## config.mk

```make
export PLATFORM = asap7
export DESIGN_NAME = cos_sine_quad_reconst_pipe
export DESIGN_NICKNAME = d
export VERILOG_FILES = /design/src/rtl/cos_sine_quad_reconst_pipe.sv
export SDC_FILE = /design/constraint.sdc
export NUM_CORES = 1
export LEC_CHECK = 0
export BUFFER_PORTS_ARGS = -buffer_cell BUFx2_ASAP7_75t_R
export CAP_MARGIN = 10
export CORE_MARGIN = 1.2
export CORE_UTILIZATION = 62
export CORNER = TC
export DETAILED_ROUTE_END_ITERATION = 10
export PLACE_DENSITY_LB_ADDON = 0.05
export SETUP_SLACK_MARGIN = 50.0
export SLEW_MARGIN = 10
export SYNTH_ARGS = -nofsm -noshare
export SYNTH_HDL_FRONTEND = slang
export SYNTH_SLANG_ARGS = --single-unit
```

## constraint.sdc

```tcl
# times in ps, capacitances in fF
create_clock -name iClk -period 630 [get_ports iClk]
set_clock_uncertainty 10 [all_clocks]
set_input_delay 94.5 -clock iClk [delete_from_list [all_inputs] [get_ports iClk]]
set_output_delay 94.5 -clock iClk [all_outputs]
set_load 5 [all_outputs]
```

## src/rtl/cos_sine_quad_reconst_pipe.sv

```systemverilog
// -----------------------------------------------------------------------------
// cos_sine_quad_reconst_pipe
//
// Rebuilds full-circle cos/sin values from first-quadrant magnitudes produced
// by the quarter-wave LUT/CORDIC stage. It feeds the mixer/DAC formatter.
//
//   Stage 1 (S1): picks the swap and sign for the quadrant and captures the
//                 format select and quadrant tag.
//   Stage 2 (S2): converts each (sign, magnitude) pair into the requested
//                 output format and drives the registered outputs.
//
// Flow control is valid/ready with full backpressure. A full pipeline still
// accepts a new sample in the same cycle that the downstream takes one, so
// throughput is one sample per clock.
//
// Parameters
//   WIDTH     magnitude width of iCos/iSin; the outputs are WIDTH+1 bits wide
//   ZERO_POS  1: a sign-magnitude zero is always emitted as +0
//             0: the sign bit selected for the quadrant is kept as-is
//
// Ports
//   iClk    in   1        clock, rising edge
//   iRst    in   1        synchronous, active-high reset
//   iValid  in   1        input sample valid
//   oReady  out  1        the block can accept an input this cycle
//   iQuad   in   2        quadrant of the full angle (0..3)
//   iCos    in   WIDTH    unsigned cos magnitude of the in-quadrant angle
//   iSin    in   WIDTH    unsigned sin magnitude of the in-quadrant angle
//   iFmt    in   1        0: sign-magnitude {sign,mag}; 1: two's complement
//   oValid  out  1        output sample valid
//   iReady  in   1        downstream accepts the output this cycle
//   oCos    out  WIDTH+1  reconstructed cos
//   oSin    out  WIDTH+1  reconstructed sin
//   oQuad   out  2        iQuad of the sample on the outputs
// -----------------------------------------------------------------------------
`timescale 1ns/1ps

module cos_sine_quad_reconst_pipe #(
  parameter int WIDTH    = 16,
  parameter int ZERO_POS = 1
) (
  input  logic             iClk,
  input  logic             iRst,
  input  logic             iValid,
  output logic             oReady,
  input  logic [1:0]       iQuad,
  input  logic [WIDTH-1:0] iCos,
  input  logic [WIDTH-1:0] iSin,
  input  logic             iFmt,
  output logic             oValid,
  input  logic             iReady,
  output logic [WIDTH:0]   oCos,
  output logic [WIDTH:0]   oSin,
  output logic [1:0]       oQuad
);

  localparam logic [WIDTH:0]   ONE_W1  = {{WIDTH{1'b0}}, 1'b1};
  localparam logic [WIDTH:0]   ZERO_W1 = {(WIDTH+1){1'b0}};
  localparam logic [WIDTH-1:0] ZERO_W  = {WIDTH{1'b0}};

  // ---------------------------------------------------------------------------
  // Format conversion for one (sign, magnitude) pair.
  // Two's complement: negating {0,mag} cannot overflow WIDTH+1 bits, so a
  // full-scale magnitude needs no saturation. A negated zero wraps back to 0.
  // Sign-magnitude: the sign bit may be forced to + when the magnitude is 0.
  // ---------------------------------------------------------------------------
  function automatic logic [WIDTH:0] format_sample(
    input logic             neg,
    input logic [WIDTH-1:0] mag,
    input logic             fmt
  );
    logic [WIDTH:0] ext;
    logic [WIDTH:0] result;
    logic           sign;
    ext = {1'b0, mag};
    if (fmt) begin
      if (neg) begin
        result = ~ext + ONE_W1;
      end else begin
        result = ext;
      end
    end else begin
      if ((ZERO_POS != 0) && (mag == ZERO_W)) begin
        sign = 1'b0;
      end else begin
        sign = neg;
      end
      result = {sign, mag};
    end
    return result;
  endfunction

  // Handshake and pipeline-control signals
  logic             in_xfer_s;
  logic             move_s;

  // Quadrant-resolved (sign, magnitude) pairs, before registering into S1
  logic             sel_cos_neg_s;
  logic             sel_sin_neg_s;
  logic [WIDTH-1:0] sel_cos_mag_s;
  logic [WIDTH-1:0] sel_sin_mag_s;

  // Stage 1 registers
  logic             v1_r;
  logic             s1_cos_neg_r;
  logic             s1_sin_neg_r;
  logic [WIDTH-1:0] s1_cos_mag_r;
  logic [WIDTH-1:0] s1_sin_mag_r;
  logic             s1_fmt_r;
  logic [1:0]       s1_quad_r;

  // Stage 2 registers, which are also the outputs
  logic             v2_r;
  logic [WIDTH:0]   cos_r;
  logic [WIDTH:0]   sin_r;
  logic [1:0]       quad_r;

  // Ready depends only on pipeline occupancy and downstream ready.
  // It never depends on iValid, so there is no combinational loop upstream.
  always_comb begin
    oReady    = !v1_r || !v2_r || iReady;
    in_xfer_s = iValid && oReady;
    // S1 advances whenever S2 is empty or is being emptied this cycle.
    move_s    = v1_r && (!v2_r || iReady);
  end

  // Quadrant reconstruction: rotate (+C, +S) by quad * 90 degrees.
  always_comb begin
    sel_cos_neg_s = 1'b0;
    sel_sin_neg_s = 1'b0;
    sel_cos_mag_s = iCos;
    sel_sin_mag_s = iSin;
    case (iQuad)
      2'd0: begin
        sel_cos_neg_s = 1'b0;
        sel_cos_mag_s = iCos;
        sel_sin_neg_s = 1'b0;
        sel_sin_mag_s = iSin;
      end
      2'd1: begin
        sel_cos_neg_s = 1'b1;
        sel_cos_mag_s = iSin;
        sel_sin_neg_s = 1'b0;
        sel_sin_mag_s = iCos;
      end
      2'd2: begin
        sel_cos_neg_s = 1'b1;
        sel_cos_mag_s = iCos;
        sel_sin_neg_s = 1'b1;
        sel_sin_mag_s = iSin;
      end
      2'd3: begin
        sel_cos_neg_s = 1'b0;
        sel_cos_mag_s = iSin;
        sel_sin_neg_s = 1'b1;
        sel_sin_mag_s = iCos;
      end
      default: begin
        sel_cos_neg_s = 1'b0;
        sel_cos_mag_s = iCos;
        sel_sin_neg_s = 1'b0;
        sel_sin_mag_s = iSin;
      end
    endcase
  end

  // Stage 1: capture the quadrant-resolved sample on an input transfer.
  always_ff @(posedge iClk) begin
    if (iRst) begin
      v1_r         <= 1'b0;
      s1_cos_neg_r <= 1'b0;
      s1_sin_neg_r <= 1'b0;
      s1_cos_mag_r <= ZERO_W;
      s1_sin_mag_r <= ZERO_W;
      s1_fmt_r     <= 1'b0;
      s1_quad_r    <= 2'd0;
    end else begin
      v1_r <= in_xfer_s || (v1_r && !move_s);
      if (in_xfer_s) begin
        s1_cos_neg_r <= sel_cos_neg_s;
        s1_sin_neg_r <= sel_sin_neg_s;
        s1_cos_mag_r <= sel_cos_mag_s;
        s1_sin_mag_r <= sel_sin_mag_s;
        s1_fmt_r     <= iFmt;
        s1_quad_r    <= iQuad;
      end
    end
  end

  // Stage 2: format conversion into the output registers. Outputs hold while stalled.
  always_ff @(posedge iClk) begin
    if (iRst) begin
      v2_r   <= 1'b0;
      cos_r  <= ZERO_W1;
      sin_r  <= ZERO_W1;
      quad_r <= 2'd0;
    end else begin
      v2_r <= move_s || (v2_r && !iReady);
      if (move_s) begin
        cos_r  <= format_sample(s1_cos_neg_r, s1_cos_mag_r, s1_fmt_r);
        sin_r  <= format_sample(s1_sin_neg_r, s1_sin_mag_r, s1_fmt_r);
        quad_r <= s1_quad_r;
      end
    end
  end

  // Outputs come straight from the stage 2 registers.
  always_comb begin
    oValid = v2_r;
    oCos   = cos_r;
    oSin   = sin_r;
    oQuad  = quad_r;
  end

endmodule

```

# After elaboration in Yosys (flattened, before gate mapping)
# Index checks and enable logic that the tools add are counted.
classes:
  eq_ne: 3
  n_bitwise: 2
  muxes: 10
  reduce_logical: 22
  n_addsub: 2
ops:
  columns: ["cell", "n"]
  rows:
  - ["17-bit 2-to-1 mux", 4]
  - ["16-bit case mux with 2 select lines", 2]
  - ["17-bit by 1-bit adder with 17-bit output, second input constant", 2]
  - ["16-bit NOT with 17-bit output", 2]
  - ["16-bit logical NOT", 2]
  - ["2-bit OR reduction", 6]
  - ["1-bit logical OR", 5]
  - ["2-bit equality test, second input constant", 2]
  - ["1-bit logical AND", 4]
  - ["1-bit logical NOT", 4]
  - ["1-bit case mux with 2 select lines", 2]
  - ["2-bit by 1-bit equality test with 1-bit output, second input constant", 1]
  - ["2-bit logical NOT", 1]
  - ["1-bit 2-to-1 mux", 2]
totals:
  word_cells: 50
  in_bits: 39
  output_inout_bits: 38
  regBits: 75

# Logic depth before layout (Yosys ltp)
# Gate-level depths: netlist of the first run.
depth:
  depth_word: 6
  mapped_depth: 6
  mapped_depth_nobuf: 4

# Worst setup path before layout of the first run
# No wires, ideal clock.
synth_path:
  path_type: "in2reg"
  start: "input port iReady"
  end: "register s1_cos_mag_r[12]"
  slack_ps: 356.3
  t_required_ps: 599.6
  cell_stages: 6
  arrival_ps: 243.3
  path_buffers: 2
  setup_ps: 20.4
  cell_sequence: "OR3x1 > BUFx6f > AND2x4 > BUFx6f > OA211x2 > AOI211x1"
synth_between:
  elab_chain_cells: 2
synth_lines:
  columns: ["element", "line_no", "text"]
  rows:
  - ["from (decl)", "51", "input logic iReady,"]
  - ["1-bit logical OR", "121", "oReady = !v1_r || !v2_r || iReady;"]
  - ["via oReady", "45", "output logic oReady,"]
  - ["1-bit logical AND", "122", "in_xfer_s = iValid && oReady;"]
  - ["to (signal assigned)", "182", "s1_cos_mag_r <= sel_cos_mag_s;"]
  - ["to (decl)", "107", "logic [WIDTH-1:0] s1_cos_mag_r;"]
# The timed path passes the listed nets, and every way through them passes these cells.
# A chain may end at the register's enable or synchronous reset.

# Worst setup path in the final report of the first run
layout_path:
  start: "register v2_r, in the netlist oValid"
  end: "register s1_cos_mag_r[12]"
layout_between:
  elab_chain_cells: 4
layout_lines:
  columns: ["element", "line_no", "text"]
  rows:
  - ["from (decl)", "113", "logic v2_r;"]
  - ["from (signal assigned)", "198", "v2_r <= move_s || (v2_r && !iReady);"]
  - ["1-bit logical NOT", "121", null]
  - ["1-bit logical OR (2 in series)", "121", null]
  - ["1-bit logical AND", "122", null]
# Every way passes these cells.

==> metrics, run 1 <==
status completed; Clk Latency, worst-skew pair around 65 ps; reg2reg path depth 4; CTS Buffer Depth 2; # resized after CTS 0; H-tree depth 3; kind of critical path flop to flop; hpwl dp roughly 880 um; setup violators final 0; clock sink count 74; minimum clock period between 300 and 400 ps; row cnt 36; Antenna Nets Post-Route 0; RD Place Congestion roughly 0.55; crit path cell chain OR3x1 > NAND2x1 > BUFx3 > AOI211x1; Tot Pwr 0.3461 mW; first-pass GRT wire length 1936 um; Die Span X ~12 um; max_slew headroom around 17%; post-synthesis sequential area ratio a little over a third; setup TNS 0 ps; reg-to-reg slack, setup between 200 and 250 ps; Ys Warns 1; core area between 90 and 100 um2; HP Start iFmt; DRC Markers 0; hold depth 2; worst flop-to-flop path endpoint s1_cos_mag_r[12]; drt wl/cell just over 2 um; vias per inst between 7 and 8; worst-margin pin slew between 200 and 300 ps; grt total ovfl 0; CP arrival roughly 430 ps; Die Span Y ~12 um; Mapped Avg Cell Area 0.1308 um2; WHS Endpoint s1_fmt_r; fin nets 560; PD cells 5066 nW/um2; post-synthesis cell count ~470; max-cap viol count 0; vias in the first global route ~4000; Final Non-Filler Cells approximately 600; nature of the critical path endpoint flop; synthesized flop and latch total 74; CTS buffer count 9; DR pass1 iterations 4; largest net degree at the start of global routing 42; CP max stage cell NAND2x1; port bufs 76; Starting Density around 64%; CTS Hold Bufs 0; required time of the critical path 678 ps; GRT Overall Usage about a tenth; via count between 4000 and 5000; I/O pin count 77; post-synth cell types 33; Cell Area, Synth a little over 60 um2; worst reg2reg path startpoint oValid; RSZ-0062 raised after global routing false; area grow syn2layout 10.91%; maximum vdd ir drop 2.510 mV; ANT cells 0; ratio of cells with drive above 1 in the final layout 38.78%; Final period util between 60 and 70%; CTS tree built; syn nets 510; # fillers about 520; drt total wl around 1200 um; Clock transition at path regs around 39 ps; DR iter-0 viols 103; slowest stage delay, CP between 100 and 150 ps; Critical Path Fanout Max 30; fmax approximately 2600 MHz; Leakage between 50 and 60 nW; Post-CTS Setup Bufs 0; Placed Cells 580; min-delay worst type input port to flop; die area between 150 and 200 um2; final hold viol count 0; clk root buf BUFx2; final slew viol count 0; crit start category flop
[sequential cells by signal, indices dropped and copies added, names as in the netlist]
signal	flops
oCos	17
oQuad	2
oSin	17
oValid	1
s1_cos_mag_r	16
s1_cos_neg_r	1
s1_fmt_r	1
s1_quad_r	1
s1_sin_mag_r	16
s1_sin_neg_r	1
v1_r	1
[layer usage]
layer  vias up  global-route usage (%)  wire length [um]
M7           -                       0                 0
M6           0                       0                 0
M5           0                   3.350                47
M4          51                   2.752               123
M3         250                   18.35               555
M2        2336                   23.33               482
M1        1763                       -                 -
[critical path, delay by kind of cell (launching register included)]
family | cells | cell delay, ps
flops | 1 | 70
buf+inv | 1 | 63
simple gates | 2 | 199
compound gates | 1 | 25
[cells in the final DEF (no fill, tap or decap), drive strengths merged]
cell type  count
AND2          13
AND3          10
AND4          20
AND5           2
AO21          47
AO22           3
AO221          1
AO31           5
AOI21          8
AOI211        31
BUF           95
DFFHQN        74
INV           62
NAND2         36
NAND3          1
NOR2          11
NOR3           2
OA21           5
OA211         60
OAI21          6
OR2            3
OR3            6
OR4            7
OR5            1
XNOR2          5
XOR2          12
[worst max-delay path by stage]
| stage | startpoint | end | cells past startpoint |
|---|---|---|---|
| final | oValid | s1_cos_mag_r[12] | 4 |
| after global routing | oValid | s1_cos_mag_r[12] | 4 |
| after CTS | v1_r | oSin[14] | 4 |
| after detailed placement | iRst | oCos[8] | 5 |
| after global placement | iRst | oCos[8] | 5 |
| after floorplan | iReady | s1_cos_mag_r[12] | 6 |
[cell usage after synthesis]
cell type / number / area [um2]
AND2x2: 12 / 1.050
AO21x1: 47 / 4.112
DFFHQNx1: 74 / 21.58
AND5x1: 1 / 0.1166
AOI211x1: 31 / 5.424
OR4x1: 6 / 0.6124
AND5x2: 1 / 0.2916
BUFx2: 31 / 2.260
NAND3x1: 1 / 0.1604
XOR2x2: 12 / 1.925
AND4x2: 3 / 0.3499
OR2x2: 3 / 0.2624
AO221x1: 1 / 0.1458
AND4x1: 17 / 1.735
NAND2x1: 36 / 3.149
OA21x2: 5 / 0.5103
BUFx4f: 1 / 0.1166
OR3x1: 6 / 0.5249
NOR2x1: 11 / 0.9623
AOI21x1: 8 / 0.9331
AND2x4: 1 / 0.1458
AND3x1: 10 / 0.8748
OAI21x1: 6 / 0.6998
OA211x2: 60 / 6.998
BUFx3: 4 / 0.3499
AO22x1: 3 / 0.3937
NOR3x1: 2 / 0.3208
INVx1: 61 / 2.668
OR5x1: 1 / 0.1166
BUFx6f: 5 / 0.7290
AO31x2: 5 / 1.166
XNOR2x2: 5 / 0.8019
OR4x2: 1 / 0.1166
[layout make-up]
cell class / count / area (um2) / area share (%)
Inverter: 61 / 2.668 / 3.905
Clock inverter: 1 / 0.07290 / 0.1067
Clock buffer: 15 / 1.997 / 2.924
Tap cell: 72 / 2.100 / 3.073
Sequential cell: 74 / 21.58 / 31.58
Timing Repair Buffer: 80 / 6.007 / 8.792
Multi-Input combinational cell: 295 / 33.90 / 49.62
[per-stage QoR]
stage	worst slack (ps)	cell area [um2]	utilization, %	hold WS, ps
final	249.0	68.32	71.13	44.34
after global routing	232.0	68.32	71.13	37.89
after CTS	229.0	68.03	70.83	42.96
after detailed placement	206.2	65.96	68.67	56.55
after global placement	211.9	65.96	68.67	56.35
after floorplan	356.3	61.60	-	51.72
[power breakdown]
| part | switching (mW) | total, mW | internal [mW] |
|---|---|---|---|
| clock | 0.0497 | 0.107 | 0.0577 |
| combinational | 0.0416 | 0.0780 | 0.0363 |
| sequential | 0.0108 | 0.161 | 0.150 |
| total | 0.102 | 0.346 | 0.244 |
[kinds of logic after synthesis]
| kind of cell | after synthesis | synth area share [%] |
|---|---|---|
| flip-flops | 74 | 35.03 |
| buffers and inverters | 102 | 9.941 |
| XOR/XNOR | 17 | 4.426 |
| AO/OA/AOI/OAI | 166 | 33.09 |
| AND/OR/NAND/NOR | 112 | 17.51 |
Note: power is estimated with default switching activity, not from simulation.
==> run 2, diff against run 1 <==
CORE_UTILIZATION = 52   (was 62)
clock period = 330 ps   (was 630 ps; I/O delays follow)
==> run 2 against run 1 <==
Effect of this change:
- clock power grew 73%
- sequential power grew 90%
- die area grew 15%
- critical path type is now flop to output port
- power grew 86%
- routed wire length grew 4.1%
==> metrics, run 2 (same netlist as run 1, synthesis figures left out) <==
drt total wl roughly 1300 um; fin util between 60 and 70%; area grow syn2layout 12.55%; delay-heaviest family, CP flip-flops; slowest stage delay, CP around 58 ps; final hold viol count 0; largest net degree at the start of global routing roughly 40; ratio of cells with drive above 1 in the final layout 40.11%; first-pass GRT wire length ~2000 um; H-tree depth 3; setup violators final 0; WHS Endpoint s1_fmt_r; reg-to-reg slack, setup 63 ps; hpwl dp between 900 and 1000 um; M3 Use GR ~14%; grt M2 use between 20% and 30%; drt wl/cell between 2 and 2.5 um; vias per inst roughly 7.2; crit path buf inv count 2; DR iter-0 viols 133; maximum vdd ir drop about 4.8 mV; grt peak-use layer M2; port bufs 76; worst reg2reg path startpoint s1_cos_mag_r[1]; Critical Path Most Common Cell BUFx3; reg2reg path depth 5; RD Place Congestion between 0.5 and 0.6; CTS tree built; max-cap viol count 0; grt total ovfl 0; clock sink count 74; worst-margin pin slew around 92 ps; status completed; Clk Latency, worst-skew pair approximately 64 ps; I/O pin count 77; ANT cells 0; final slew viol count 0; CTS buffer count 9; CP max stage cell DFFHQNx1; Die Span X 13.28 um; commonest non-fill, non-tap cell in the layout BUFx2; Hold WS 6.881 ps; DR pass1 iterations 3; Final period util a little over four fifths; CTS Buffer Depth 2; Starting Density between 50% and 60%; fin nets 570; Final Non-Filler Cells 614; hold depth 2; fmax 3629 MHz; most frequent cells in the layout BUFx2, DFFHQNx1, INVx1; crit start category flop; min-delay worst type input port to flop; Die Span Y roughly 13 um; Antenna Nets Post-Route 0; row cnt 39; pre-CTS worst setup slack ~52 ps; max_slew headroom 71.10%; required time of the critical path around 270 ps; Worst Setup Slack, final 54.41 ps; kind of critical path flop to output port; via count about 4400; PD cells approximately 9300 nW/um2; M4 usage 3.660%; worst flop-to-flop path endpoint oCos[14]; core area 113.7 um2; Placed Cells 596; DRC Markers 0; Clock transition at path regs between 20 and 25 ps; HP Start iFmt; crit path cell chain OR3x1 > BUFx3 > BUFx3; vias in the first global route 3917; RSZ-0062 raised after global routing true; die area roughly 180 um2; GRT Overall Usage under 10%; Leakage 56.14 nW; Critical Path Fanout Max 8; CP arrival 216 ps; nature of the critical path endpoint output port; # fillers 606; setup TNS 0 ps; clk root buf BUFx4; minimum clock period approximately 280 ps
==> run 2: cell types whose count changed in the layout (fill, tap and decap cells not counted), sizes merged <==
| cell | delta |
|---|---|
| BUF | +11 |
| INV | -1 |
==> run 2: how the worst max path moves through the flow <==
stage	startpoint	end	slack (ps)	depth (start not counted)
final	v1_r	oReady	54	3
after detailed placement	s1_sin_mag_r[1]	oSin[14]	52	4
after global placement	s1_sin_mag_r[1]	oSin[14]	57	4
after floorplan	s1_sin_mag_r[1]	oSin[14]	76	5
after global routing	oValid	oReady	44	3
after CTS	v1_r	oReady	50	3
==> run 2: what timing repair did <==
| item | in CTS | in global routing |
|---|---|---|
| endpoints found under the setup margin | 1 | 2 |
| hold endpoints to repair | 0 | 0 |
| hold buffers | 0 | 0 |
| setup buffers | 2 | 0 |
| gates resized for setup | 0 | 2 |
==> run 2: final cells by class <==
cell class / count / area, um2 / area share [%]
multi-input cells: 295 / 33.91 / 48.92
flip-flops and latches: 74 / 21.58 / 31.13
repair buffers: 90 / 7.071 / 10.20
inverters: 61 / 2.668 / 3.849
well taps: 78 / 2.274 / 3.281
clock buffers: 16 / 1.823 / 2.629
==> run 2: power breakdown <==
group          total [mW]  leakage [nW]  switching (mW)  internal [mW]
Combinational       0.154          37.2          0.0824         0.0718
Clock               0.185          2.23          0.0890         0.0965
Sequential          0.306          16.7          0.0185          0.287
Total               0.645          56.1           0.190          0.455
==> run 2: worst reg2reg max path, delay by kind of cell, from the launching register on <==
family,cells,stage delay [ps]
simple gates,4,139
flops,1,76
buf+inv,1,32
==> run 2: per-layer routing <==
layer | routed length (um) | up-vias | share of wire [%]
M1 | - | 1783 | -
M6 | 0 | 0 | 0
M3 | 525 | 214 | 42
M4 | 110 | 33 | 8.7
M2 | 595 | 2399 | 47
M7 | 0 | - | 0
M5 | 27 | 0 | 2.1
==> run 2: through the flow <==
step | total power, mW | instance area [um2]
final | 0.6454 | 69.33
after global routing | 0.6665 | 69.33
after CTS | 0.6475 | 69.30
after detailed placement | 0.4696 | 67.30
after global placement | 0.4688 | 67.30
after floorplan | 0.4410 | 61.60
==> run 3, diff against run 2 <==
clock period = 230 ps   (was 330 ps; I/O delays follow)
==> run 3 against run 2 <==
Effect of this change:
- the run now ends with negative setup slack unresolved
- routed wire length up 20%
- via count up 14%
- sequential share of layout area down 4.9 points
- first-iteration DRC count down 40%
- design area up 19%
- worst setup slack worse by 67 ps
- global-route usage up 1.4 points
- hold slack worse by 5.3 ps
- non-clock buffer count up 107
- critical path type unchanged
==> metrics, run 3 (same netlist as run 1, synthesis figures left out) <==
status finished, violations left; failing checks negative setup slack; core area about 110 um2; clock sink count 74; nature of the critical path endpoint output port; CP arrival just under 200 ps; Tot Pwr about 0.99 mW; maximum vdd ir drop roughly 8.3 mV; RD Place Congestion 0.5696; most frequent cells in the layout BUFx3, DFFHQNx1, OA211x2; via count just over 5000; Clock transition at path regs about 24 ps; hpwl dp around 1100 um; Placed Cells about 650; Final period util 105.6%; area grow syn2layout 33.66%; clk root buf BUFx4; GRT Overall Usage 10.02%; setup TNS -219.7 ps; CTS tree built; RSZ-0062 raised after global routing true; max-cap viol count 0; vias in the first global route ~4500; Die Span X approximately 13 um; final slew viol count 0; drt wl/cell ~2.1 um; DRC Markers 0; Antenna Nets Post-Route 0; Starting Density between 50% and 60%; port bufs 76; Worst Setup Slack, final -12.87 ps; DR pass1 iterations 4; Clk Latency, worst-skew pair roughly 63 ps; ratio of cells with drive above 1 in the final layout approximately 52%; pre-CTS worst setup slack -11.82 ps; CTS buffer count 9; minimum clock period about 240 ps; fin nets just under 700; first-pass GRT wire length between 2000 and 2500 um; PD cells 12040 nW/um2; max_slew headroom about two thirds; required time of the critical path between 150 and 200 ps; Critical Path Fanout Max 2; H-tree depth 3; die area 176.5 um2; ANT cells 0; kind of critical path flop to output port; setup violators final 39; CTS Buffer Depth 2; largest net degree at the start of global routing 35; Die Span Y between 10 and 15 um; min-delay worst type input port to flop; DR iter-0 viols 80; Leakage 81.52 nW; crit start category flop; commonest non-fill, non-tap cell in the layout BUFx3; Final Non-Filler Cells around 720; final hold viol count 0; row cnt 39; drt total wl around 1500 um; grt total ovfl 0; vias per inst around 7; worst-margin pin slew 113.0 ps; fmax slightly above 4000 MHz; Hold WS roughly 1.5 ps; I/O pin count 77
[run 3: critical path, stage by stage (launching register included)]
cell and delay, ps:
DFFHQNx1 57, OR3x2 39, BUFx6f 19, BUFx6f 18
[run 3: cell type report]
class,instances,area [um2]
multi-input cells,299,35.05
fillers,597,31.39
flip-flops and latches,74,21.58
repair buffers,197,19.03
inverters,61,2.741
well taps,78,2.274
clock buffers,14,1.589
clock inverters,1,0.07290
[run 3: repair_timing]
action	4_1_cts	5_1_grt
pin swaps	25	14
gates resized for setup	83	10
endpoints found under the hold margin	3	0
setup endpoints to repair	111	111
cloned	7	2
setup buffers	36	16
hold buffers	3	0
[run 3: report_power, final]
group          total (mW)  internal, mW  leakage [nW]  switching [mW]
clock               0.255         0.125          2.04           0.130
combinational       0.310         0.161          62.8           0.149
sequential          0.426         0.412          16.7          0.0148
total               0.991         0.697          81.5           0.294
[run 3: path summary, 6_finish.rpt]
path	start	end	slack (ps)	cells past startpoint
max	oValid	oReady	-13	3
min	iReady	oValid	2	3
max reg2reg	oValid	oSin[12]	-12	6
min reg2reg	oSin[7]	oSin[7]	58	2
[run 3: metal layers]
layer | GRT usage [%] | vias up | wire (um)
M7 | 0 | - | 0
M6 | 0 | 0 | 0
M5 | 2.783 | 0 | 37
M4 | 2.839 | 42 | 145
M3 | 18.62 | 292 | 705
M2 | 24.74 | 2706 | 621
M1 | - | 2008 | -
[run 3: stage by stage]
| step | util [%] | area (um2) |
|---|---|---|
| floorplan | - | 62.56 |
| global placement | 63.49 | 72.20 |
| detailed placement | 63.49 | 72.20 |
| CTS | 70.71 | 80.41 |
| global route | 72.40 | 82.33 |
| finish | 72.40 | 82.33 |
